[src/rtl/tlc_phase_arbiter.sv]
// ---------------------------------------------------------------------------
// tlc_phase_arbiter
//   N-phase traffic light controller. Grants requesting phases round-robin,
//   ends a green on a vacancy gap or a contested max-green limit, then runs
//   a fixed yellow followed by an all-red interval before the next grant.
//
// Ports
//   clk            clock
//   reset          synchronous, active-high reset
//   phase_req      one request bit per phase
//   phase_light    per-phase light (red / yellow / green)
//   cur_phase      phase currently or most recently granted
//   green_active   high while a phase is green
//   preempt_req    (TLC_PREEMPT_EN only) preemption request
//   preempt_phase  (TLC_PREEMPT_EN only) phase to force green
//
// Optional feature macro: TLC_PREEMPT_EN
// ---------------------------------------------------------------------------

package light_package;
    typedef enum logic [1:0] {
        red    = 2'd0,
        yellow = 2'd1,
        green  = 2'd2
    } colors;
endpackage

// state    | meaning
// ---------+------------------------------------------------------------
// S_ALLRED | every phase red; arbitrate once the minimum all-red is met
// S_GREEN  | cur_phase green; gap and max-green timers running
// S_YELLOW | cur_phase yellow for a fixed number of cycles
module tlc_phase_arbiter #(
    parameter int NUM_PHASES    = 5,
    parameter int GAP_TIMEOUT   = 4,
    parameter int MAX_GREEN     = 9,
    parameter int YELLOW_CYCLES = 2,
    parameter int ALLRED_CYCLES = 1,
    parameter int CTR_W         = 8,
    localparam int PW           = $clog2(NUM_PHASES)
) (
    input  logic                  clk,
    input  logic                  reset,
    input  logic [NUM_PHASES-1:0] phase_req,
`ifdef TLC_PREEMPT_EN
    input  logic                  preempt_req,
    input  logic [PW-1:0]         preempt_phase,
`endif
    output light_package::colors  phase_light [NUM_PHASES],
    output logic [PW-1:0]         cur_phase,
    output logic                  green_active
);
    import light_package::*;

    typedef enum logic [1:0] {
        S_ALLRED = 2'd0,
        S_GREEN  = 2'd1,
        S_YELLOW = 2'd2
    } state_t;

    state_t             state, state_nxt;
    logic [PW-1:0]      phase_nxt;
    logic [CTR_W-1:0]   gap_ctr, gap_nxt;
    logic [CTR_W-1:0]   max_ctr, max_nxt;
    logic [CTR_W-1:0]   dwell_ctr, dwell_nxt;
    logic [CTR_W-1:0]   dwell_sat_inc;

    logic               own, other;
    logic [NUM_PHASES-1:0] own_mask;
    logic               arb_found;
    logic [PW-1:0]      arb_winner;

    logic               pre_valid;
    logic [PW-1:0]      pre_phase;

`ifdef TLC_PREEMPT_EN
    assign pre_valid = preempt_req && ({1'b0, preempt_phase} < (PW+1)'(NUM_PHASES));
    assign pre_phase = preempt_phase;
`else
    assign pre_valid = 1'b0;
    assign pre_phase = '0;
`endif

    assign own_mask      = NUM_PHASES'(1) << cur_phase;
    assign own           = phase_req[cur_phase];
    assign other         = |(phase_req & ~own_mask);
    assign dwell_sat_inc = (dwell_ctr == '1) ? dwell_ctr : dwell_ctr + CTR_W'(1);

    // Round-robin search starting just after the last granted phase and
    // ending on that phase itself, so a lone requester can be re-granted.
    always_comb begin
        arb_found  = 1'b0;
        arb_winner = cur_phase;
        for (int i = 1; i <= NUM_PHASES; i++) begin
            logic [PW-1:0] idx;
            idx = PW'((int'(cur_phase) + i) % NUM_PHASES);
            if (!arb_found && phase_req[idx]) begin
                arb_found  = 1'b1;
                arb_winner = idx;
            end
        end
    end

    always_ff @(posedge clk) begin
        if (reset) begin
            state     <= S_ALLRED;
            cur_phase <= PW'(NUM_PHASES - 1);
            gap_ctr   <= '0;
            max_ctr   <= '0;
            dwell_ctr <= '0;
        end else begin
            state     <= state_nxt;
            cur_phase <= phase_nxt;
            gap_ctr   <= gap_nxt;
            max_ctr   <= max_nxt;
            dwell_ctr <= dwell_nxt;
        end
    end

    always_comb begin
        state_nxt = state;
        phase_nxt = cur_phase;
        gap_nxt   = gap_ctr;
        max_nxt   = max_ctr;
        dwell_nxt = dwell_ctr;
        case (state)
            S_ALLRED: begin
                dwell_nxt = dwell_sat_inc;
                if (dwell_ctr >= CTR_W'(ALLRED_CYCLES - 1)) begin
                    if (pre_valid) begin
                        state_nxt = S_GREEN;
                        phase_nxt = pre_phase;
                        gap_nxt   = '0;
                        max_nxt   = '0;
                    end else if (arb_found) begin
                        state_nxt = S_GREEN;
                        phase_nxt = arb_winner;
                        gap_nxt   = '0;
                        max_nxt   = '0;
                    end
                end
            end
            S_GREEN: begin
                if (pre_valid && (cur_phase != pre_phase)) begin
                    state_nxt = S_YELLOW;
                    dwell_nxt = '0;
                end else if (pre_valid) begin
                    gap_nxt = '0;
                    max_nxt = '0;
                end else if ((gap_ctr == CTR_W'(GAP_TIMEOUT - 1)) ||
                             (max_ctr == CTR_W'(MAX_GREEN - 1))) begin
                    state_nxt = S_YELLOW;
                    dwell_nxt = '0;
                end else begin
                    gap_nxt = own ? '0 : gap_ctr + CTR_W'(1);
                    max_nxt = other ? max_ctr + CTR_W'(1) : max_ctr;
                end
            end
            S_YELLOW: begin
                if (dwell_ctr == CTR_W'(YELLOW_CYCLES - 1)) begin
                    state_nxt = S_ALLRED;
                    dwell_nxt = '0;
                end else begin
                    dwell_nxt = dwell_ctr + CTR_W'(1);
                end
            end
            default: begin
                state_nxt = S_ALLRED;
                dwell_nxt = '0;
            end
        endcase
    end

    always_comb begin
        for (int i = 0; i < NUM_PHASES; i++) begin
            phase_light[i] = red;
            if (PW'(i) == cur_phase) begin
                if (state == S_GREEN)
                    phase_light[i] = green;
                else if (state == S_YELLOW)
                    phase_light[i] = yellow;
            end
        end
    end

    assign green_active = (state == S_GREEN);

endmodule
[config.mk]
export PLATFORM = asap7
export DESIGN_NAME = tlc_phase_arbiter
export DESIGN_NICKNAME = d
export VERILOG_FILES = /design/src/rtl/tlc_phase_arbiter.sv
export SDC_FILE = /design/constraint.sdc
export NUM_CORES = 1
export LEC_CHECK = 0
export ABC_AREA = 1
export BUFFER_PORTS_ARGS = -buffer_cell BUFx3_ASAP7_75t_R
export CAP_MARGIN = 10
export CORE_MARGIN = 1
export CORE_UTILIZATION = 55
export CORNER = TC
export DETAILED_ROUTE_END_ITERATION = 12
export PLACE_DENSITY = 0.84
export SLEW_MARGIN = 20
export SYNTH_ARGS = -nofsm -noshare
export SYNTH_HDL_FRONTEND = slang
export SYNTH_SLANG_ARGS = --single-unit
[constraint.sdc]
# times in ps, capacitances in fF
create_clock -name clk -period 1150 [get_ports clk]
set_clock_uncertainty 15 [all_clocks]
set_input_delay 345 -clock clk [delete_from_list [all_inputs] [get_ports clk]]
set_output_delay 345 -clock clk [all_outputs]
set_load 0.5 [all_outputs]
==> impl_metrics.tcl, run 1 <==
set metrics [dict create \
    yosysSeqAreaShare_pct 19.2 \
    drtPass1Iterations 2 \
    io_buffers 20 \
    place_congestion 0.573 \
    yosysTopAreaCellShare_pct 19.2 \
    status "finished, final reports clean" \
    synthesis.area_um2 44.0 \
    cts_setup_buffers 0 \
    power_density_nw_per_um2 4980 \
    std_cell_rows 32 \
    slew_headroom_pct 57.2 \
    setup_ws_ps 485 \
    ys_seq_elements 29 \
    cp.arrival_ps 305 \
    clockBufferDepth 2 \
    post-place-ws_ps 428 \
    drv_cap 0 \
    clkSlewWorstSetupHoldPaths_ps 28 \
    syn_inst 390 \
    core_um2 77.0 \
    drt_iter0_markers 76 \
    hold_buffers 0 \
    postSynthNetCount 397 \
    grt_first_pass_wirelength_um 1370 \
    io_pins 21 \
    syn_area_per_cell_um2 0.113 \
    wl_um 814 \
    end_kind "output port" \
    synth_area_leaders "DFFHQNx1 19%, OAI21x1 12%, AOI21x1 11%, NOR2x1 8.5%, NAND3x1 7.7%" \
    die_area_um2 120 \
    via_per_inst 6.84 \
    critPathKind "flip-flop to output port" \
    cts.sinks 29 \
    synth_flop_cell "DFFHQNx1" \
    synth_async_sr_flop_share_pct 0 \
    cts-root-buf "BUFx2" \
    slew_violations 0 \
    fin_util_pct 61.0 \
    wl_per_cell_um 1.74 \
    area_growth_pct 6.69 \
    fin_crit_ps 665 \
    dp_hpwl_um 644 \
    worst_pin_slew_ps 137 \
    vias 3199 \
    leakage_nw 39.8 \
    start_util_pct 57.2 \
    synth_cell_types 29 \
    multiInputGateArea_um2 31.0 \
    nFillCells 419 \
    track_usage_pct 8.45 \
    cts_inserted_buffers 5 \
    cts_resized 0 \
    ff_latch_area_um2 8.46 \
    first_global_vias 3031 \
    setup_violations 0 \
    synthTopCellsByCount "54 x INVx1, 47 x OAI21x1, 43 x AOI21x1, 43 x NOR2x1, 29 x DFFHQNx1" \
    route.detailed.drc 0 \
    yosys.area.top_type "DFFHQNx1" \
    postRouteAntennaNets 0 \
    fmax_ghz 1.50 \
    ys_warn_count 1 \
    die_height_um 10.9 \
    critPathLaunchType "flip-flop" \
    clk_latency_ps 50 \
    fin_crit_sh_pct 57.9 \
    rsz0062_at_grt "false" \
    hp-class "flip-flop to flip-flop" \
    final.setup.tns_ps 0 \
    layout.nets 411 \
    worstPathRequired_ps 790 \
    drive_above_1_share_pct 21.5 \
    die_width_um 10.9 \
    grt_max_degree 20 \
    ir_drop_uv 1560 \
    hold_viol 0 \
    synth.most_common_cell "INVx1" \
    tritoncts "built" \
    antenna_cells 0 \
    overflow 0 \
    crit_fanout 12 \
    cts-htree-levels 2 \
]
[routing by layer]
metal | wire [µm] | vias up | global-route usage, %
M1 | - | 1304 | -
M2 | 313 | 1720 | 19.3
M3 | 422 | 154 | 17.9
M4 | 62 | 21 | 1.86
M5 | 15 | 0 | 1.45
M6 | 0 | 0 | 0
M7 | 0 | - | 0
[per-stage QoR]
stage	total power, mW	instances	hold slack (ps)	instance area (µm²)
after floorplan	0.201	390	54.3	44.0
after global placement	0.211	458	57.7	46.0
after detailed placement	0.214	459	59.1	46.1
after CTS	0.230	466	59.7	46.7
after global routing	0.242	468	60.8	47.0
final	0.234	468	59.9	47.0
[critical path, cell delays in order, from the launching register on]
cell and delay, ps:
DFFHQNx1 110, INVx2 45, NAND2x1 53, NOR2x1 22
BUFx3 23
[cell usage in the layout, fill, tap and decap left out, types with 11 or more instances in the layout]
master,netlist,final
INVx1,54,54
OAI21x1,47,47
DFFHQNx1,29,29
AOI21x1,43,43
NAND2x1,26,26
AO21x1,18,18
OA21x2,11,11
AND3x1,19,19
AND2x2,21,21
NAND3x1,21,21
BUFx3,5,20
NOR2x1,43,43
[flip-flops by register name (all words and copies together) (netlist names)]
signal,count
max_ctr,8
cur_phase,3
dwell_ctr,8
state,2
gap_ctr,8
[kinds of logic after synthesis]
logic type | share of synthesized area (%)
xor gates and xnor gates | 4.37
AOI/OAI and AO/OA | 30.6
buffers and inverters | 10.3
DFF | 19.2
and+or+nand+nor | 35.5
[cell type report]
| cell class | count | share of cell area [%] |
|---|---|---|
| Clock buffer | 7 | 1.18 |
| Inverter | 62 | 6.12 |
| Sequential cell | 29 | 18.0 |
| Multi-Input combinational cell | 283 | 66.1 |
| Tap cell | 64 | 3.97 |
| Timing Repair Buffer | 23 | 4.66 |
[report_power, final]
part	total [mW]	internal, mW	switching [mW]
combinational	0.175	0.0562	0.118
sequential	0.0421	0.0346	0.00742
clock	0.0169	0.00685	0.0100
[worst paths after layout]
path                              from                 endpoint  slack, ps  cells after the start
min reg2reg    max_ctr[0]$_SDFFE_PP0P_  max_ctr[0]$_SDFFE_PP0P_         60                      2
max reg2reg  cur_phase[1]$_SDFFE_PP0P_  gap_ctr[0]$_SDFFE_PP0P_        606                     13
max          cur_phase[2]$_SDFFE_PP1P_           phase_light[1]        485                      4
min            max_ctr[0]$_SDFFE_PP0P_  max_ctr[0]$_SDFFE_PP0P_         60                      2
No activity file was read; power rests on OpenSTA's default activity.
==> run 2, diff against run 1 <==
Settings changed: ABC_AREA 1 to 0, PLACE_DENSITY 0.84 to 0.88.
Clock period 1150 ps to 608 ps, I/O delays scaled along.
==> run 2 against run 1 <==
  * Die area is 19% lower
  * Cell count is 24% lower
  * Clock power is 100% higher
  * Via count is 17% lower
  * Flip-flop and latch count stayed put
  * Synthesized cell count is 27% lower
  * First-iteration DRC count is 22% higher
  * Non-clock buffer count is 2 higher
  * Routed wire length is 23% lower
  * Critical endpoint is now gap_ctr[7]$_SDFFE_PP0P_
==> impl_metrics.tcl, run 2 <==
set metrics [dict create \
    postRouteAntennaNets 0 \
    ir_drop_uv 2380 \
    ys_seq_elements 29 \
    worst_pin_slew_ps 127 \
    postSynthNetCount 290 \
    layout_common_cells "29 x DFFHQNx1, 25 x BUFx3, 24 x AND2x2, 22 x INVx1, 22 x AND3x1" \
    cts.sinks 29 \
    hp-class "flip-flop to flip-flop" \
    layout.nets 308 \
    crit_cells 10 \
    fin_crit_ps 502 \
    top_regs "dwell_ctr: 8 flops, gap_ctr: 8 flops, max_ctr: 8 flops" \
    critPathLaunchType "input pin" \
    synthTopCellsByCount "29 x DFFHQNx1, 24 x AND2x2, 22 x AND3x1, 22 x INVx1, 18 x OA21x2" \
    rsz0062_at_grt "false" \
    clockBufferDepth 2 \
    overflow 0 \
    stdcell_area_um2 36.9 \
    crit_path_cell_trace "BUFx3, AND2x2, AO21x1, AO221x1, AO21x1, OR4x2, OA21x2, OAI21x1, OR4x1, AND3x2" \
    drt_iter0_markers 93 \
    fin_util_pct 62.7 \
    std_cell_rows 28 \
    synth.most_common_cell "DFFHQNx1" \
    synth_comb_area_leader "simple AND/OR/NAND/NOR gates" \
    yosys.area_share.simple_pct 32.1 \
    drtPass1Iterations 4 \
    syn_inst 283 \
    route.m3.wl_um 317 \
    final_common_cell "DFFHQNx1" \
    wl_per_cell_um 1.76 \
    slew_violations 0 \
    cts_resized 0 \
    reg2reg_to "gap_ctr[7]$_SDFFE_PP0P_" \
    start_util_pct 57.6 \
    hold_buffers 0 \
    m4_length_um 67 \
    track_usage_pct 7.91 \
    vias 2658 \
    r2r_cells 9 \
    worst-path-buf-inv 1 \
    core_um2 58.8 \
    crit_path_frequent_cell "AO21x1" \
    final.setup.tns_ps 0 \
    fin_crit_sh_pct 82.6 \
    dp_hpwl_um 474 \
    first_global_vias 2336 \
    cts-root-buf "BUFx2" \
    setup_ws_ps 106 \
    fin_hold_ws_ps 54.0 \
    synth_async_sr_flop_share_pct 0 \
    rr_startpoint "cur_phase[0]$_SDFFE_PP0P_" \
    ys_warn_count 1 \
    synth_area_leaders "DFFHQNx1 25%, AND2x2 6.2%, AND3x1 5.7%, OA21x2 5.4%, OAI21x1 4.8%" \
    cp-startpoint "phase_req[1]" \
    synthAdderAreaFrac_pct 0.775 \
    cts_inserted_buffers 5 \
    cp.arrival_ps 526 \
    setup_violations 0 \
    area_growth_pct 8.82 \
    synth-compound-area-share_pct 30.7 \
    hold_viol 0 \
    top_layer_used "M5" \
    die_height_um 9.85 \
    drive_above_1_share_pct 37.4 \
    reg2reg_slack_ps 111 \
    end_kind "flip-flop" \
    clkSlewWorstSetupHoldPaths_ps 29 \
    worstPathRequired_ps 631 \
    tritoncts "built" \
    wl_m2_um 233 \
    syn_area_per_cell_um2 0.120 \
    route.detailed.drc 0 \
    place_congestion 0.545 \
    yosys.area.top_type "DFFHQNx1" \
    cp_top_family "compound AO/OA/AOI/OAI gates" \
    slew_headroom_pct 60.3 \
    cts-htree-levels 2 \
    yosysSeqAreaShare_pct 25.0 \
    cp_slowest_cell "OR4x2" \
    via_per_inst 7.42 \
    status "finished, final reports clean" \
    die_width_um 9.85 \
    synthesis.area_um2 33.9 \
    fmax_ghz 1.99 \
    critPathCapture "gap_ctr[7]$_SDFFE_PP0P_" \
    critPathKind "input pin to flip-flop" \
    post-place-ws_ps 50.2 \
    yosysTopAreaCellShare_pct 25.0 \
    drv_cap 0 \
    wl_um 630 \
    grt_max_degree 17 \
    antenna_cells 0 \
    synth_xor_area_share_pct 3.87 \
    synth_flop_cell "DFFHQNx1" \
    synth_cell_types 42 \
    die_area_um2 97.0 \
    cts_setup_buffers 0 \
    grt_first_pass_wirelength_um 1030 \
    clk_latency_ps 51 \
    leakage_nw 33.3 \
    crit_fanout 10 \
    place_area_um2 36.2 \
    io_buffers 20 \
    cpPeakStageDelay_ps 56 \
    io_pins 21 \
    power_density_nw_per_um2 9040 \
]
run 2: cell types whose count changed in the layout (fill, tap and decap cells not counted), sizes merged, moves of 12 or more:
cell	delta
INV	-37
AOI21	-35
OAI21	-33
NOR2	-29
NAND3	-22
NAND2	-16
OR3	+13
OA211	+12
run 2: per-layer routing:
| layer | track usage, % | vias up |
|---|---|---|
| M6 | 0 | 0 |
| M2 | 18.0 | 1420 |
| M3 | 16.0 | 174 |
| M5 | 2.17 | 0 |
| M1 | - | 1052 |
| M4 | 2.04 | 12 |
| M7 | 0 | - |
run 2: area by class of cell:
| class | instances | area (µm²) |
|---|---|---|
| fillers | 311 | 21.9 |
| repair buffers | 25 | 2.19 |
| clock buffers | 7 | 0.554 |
| flip-flops and latches | 29 | 8.46 |
| multi-input cells | 216 | 22.8 |
| inverters | 24 | 1.12 |
| well taps | 56 | 1.63 |
| clock inverters | 1 | 0.0729 |
run 2: per-stage QoR:
step	power [mW]	cells
finish	0.333	358
floorplan	0.281	283
detailed placement	0.299	350
global route	0.344	358
global placement	0.298	350
CTS	0.332	358
run 2: cell families (layout without fill, tap and decap cells):
| logic type | Yosys count | after routing |
|---|---|---|
| buffers and inverters | 38 | 57 |
| XOR/XNOR | 8 | 8 |
| AO/OA/AOI/OAI | 88 | 88 |
| AND/OR/NAND/NOR | 118 | 118 |
| flip-flops | 29 | 29 |
| adder cells (fa/ha/maj) | 2 | 2 |
run 2: worst reg2reg max path: stages (launching register included):
cell and delay (ps):
DFFHQNx1 86, INVx2 47, AND3x1 48, OR4x1 43, OA21x2 31, OR4x2 59, OA21x2 46, OAI21x1 50
OR4x1 33, AND3x2 27
run 2: worst min path at each step:
stage	startpoint	cells past startpoint	endpoint	slack [ps]
detailed placement	max_ctr[7]$_SDFFE_PP0P_	2	max_ctr[7]$_SDFFE_PP0P_	55
floorplan	gap_ctr[1]$_SDFFE_PP0P_	2	gap_ctr[1]$_SDFFE_PP0P_	52
global route	gap_ctr[1]$_SDFFE_PP0P_	2	gap_ctr[1]$_SDFFE_PP0P_	56
CTS	max_ctr[7]$_SDFFE_PP0P_	2	max_ctr[7]$_SDFFE_PP0P_	54
global placement	gap_ctr[1]$_SDFFE_PP0P_	2	gap_ctr[1]$_SDFFE_PP0P_	54
finish	max_ctr[7]$_SDFFE_PP0P_	2	max_ctr[7]$_SDFFE_PP0P_	54
run 2: report_power, final:
part           internal (mW)  leakage (nW)  switching [mW]  total (mW)
registers             0.0686          6.40          0.0112      0.0798
logic                  0.100          26.3           0.119       0.219
clock network         0.0136         0.622          0.0206      0.0342
==> run 3, diff against run 2 <==
Settings changed: PLACE_DENSITY 0.88 to 0.85.
Clock period 608 ps to 490 ps, I/O delays scaled along.
==> run 3 against run 2 <==
  * Flip-flop and latch count unchanged
  * Power rose by 31%
  * Non-clock buffer count grew 8
  * Worst hold slack got worse by 1.5 ps
  * Cell area is 2.4% higher
  * Clock-buffer cell count rose by 1
  * Critical endpoint unchanged
==> impl_metrics.tcl, run 3 (synthesis gave the netlist of run 2 again) <==
set metrics [dict create \
    drt_iter0_markers 104 \
    cts.sinks 29 \
    worstPathRequired_ps 512 \
    clk_latency_ps 50 \
    nFillCells 306 \
    rsz0062_at_grt "false" \
    route.detailed.drc 0 \
    status "finished, final reports clean" \
    final_cells 366 \
    ff_latch_area_um2 8.46 \
    final_common_cell "BUFx3" \
    postRouteAntennaNets 0 \
    via_per_inst 7.29 \
    layout.nets 316 \
    hp-class "flip-flop to flip-flop" \
    overflow 0 \
    critPathKind "flip-flop to flip-flop" \
    layout_common_cells "33 x BUFx3, 29 x DFFHQNx1, 24 x AND2x2, 22 x INVx1, 22 x AND3x1" \
    fin_crit_ps 472 \
    grt_first_pass_wirelength_um 1060 \
    fin_hold_ws_ps 52.5 \
    vias 2667 \
    power_density_nw_per_um2 11500 \
    power_mw 0.435 \
    hold_viol 0 \
    wl_um 622 \
    start_util_pct 57.6 \
    place_area_um2 37.0 \
    core_um2 58.8 \
    std_cell_rows 28 \
    cp.arrival_ps 495 \
    io_pins 21 \
    die_area_um2 97.0 \
    leakage_nw 34.6 \
    track_usage_pct 8.10 \
    grt_max_degree 18 \
    tritoncts "built" \
    drive_above_1_share_pct 39.4 \
    clkSlewWorstSetupHoldPaths_ps 29 \
    dp_hpwl_um 472 \
    fin_crit_sh_pct 96.4 \
    route.m3.wl_um 308 \
    setup_violations 0 \
    cts-htree-levels 2 \
    fmax_ghz 2.12 \
    drv_cap 0 \
    area_growth_pct 11.4 \
    ir_drop_uv 2750 \
    hold_buffers 0 \
    drtPass1Iterations 4 \
    io_buffers 20 \
    top_regs "dwell_ctr: 8 flops, gap_ctr: 8 flops, max_ctr: 8 flops" \
    wl_m2_um 241 \
    die_height_um 9.85 \
    worst_pin_slew_ps 99.6 \
    m4_length_um 61 \
    slew_violations 0 \
    cts-root-buf "BUFx2" \
    first_global_vias 2472 \
    clockBufferDepth 2 \
    fin_util_pct 64.2 \
    slew_headroom_pct 68.9 \
    wl_per_cell_um 1.70 \
    end_kind "flip-flop" \
    antenna_cells 0 \
    die_width_um 9.85 \
    cts_setup_buffers 0 \
    cts_resized 0 \
    stdcell_area_um2 37.8 \
    crit_fanout 10 \
    multiInputGateArea_um2 22.9 \
    cts_inserted_buffers 5 \
    critPathLaunchType "flip-flop" \
    dp.cells 358 \
    place_congestion 0.544 \
]
[run 3: changes by cell type in the layout (fill, tap and decap cells not counted)]
cell	before	now
INVx3	1	0
BUFx2	6	5
BUFx10	0	1
AO21x2	0	1
BUFx4f	1	2
BUFx3	25	33
AO21x1	16	15
[run 3: worst max-delay path, cell delays in order, from the launching register on]
cell and delay, ps:
DFFHQNx1 93, BUFx3 46, AND3x1 38, OR4x1 42, OA21x2 32, OR4x2 49, OA21x2 37, OAI21x1 47
OR4x1 30, AND3x2 27
[run 3: final timing paths]
path | start | endpoint | slack [ps] | depth (start not counted)
worst min register to register | gap_ctr[1]$_SDFFE_PP0P_ | gap_ctr[1]$_SDFFE_PP0P_ | 53 | 2
worst max-delay path | cur_phase[2]$_SDFFE_PP1P_ | gap_ctr[7]$_SDFFE_PP0P_ | 18 | 9
worst min-delay path | gap_ctr[1]$_SDFFE_PP0P_ | gap_ctr[1]$_SDFFE_PP0P_ | 53 | 2
worst max register to register | cur_phase[2]$_SDFFE_PP1P_ | gap_ctr[7]$_SDFFE_PP0P_ | 18 | 9
[run 3: layout make-up]
class	instances	share of cell area (%)
flip-flops and latches	29	22.4
repair buffers	33	7.64
well taps	56	4.32
inverters	24	2.97
clock buffers	8	2.12
multi-input cells	216	60.5
[run 3: metal layers]
layer | GRT usage [%] | part of all wire [%]
M6 | 0 | 0
M5 | 1.82 | 1.9
M4 | 2.37 | 9.8
M3 | 15.8 | 50
M2 | 19.2 | 39
M7 | 0 | 0
[run 3: where the power goes]
part / internal, mW / switching, mW
Sequential: 0.0852 / 0.0142
Combinational: 0.135 / 0.150
Clock: 0.0262 / 0.0242
[run 3: through the flow]
step                      setup WS [ps]  setup TNS [ps]
after floorplan                   -3.40           -13.5
after global placement            -2.12           -3.11
after detailed placement          -4.77           -7.99
after CTS                          21.0               0
after global routing               8.20               0
final                              17.6               0
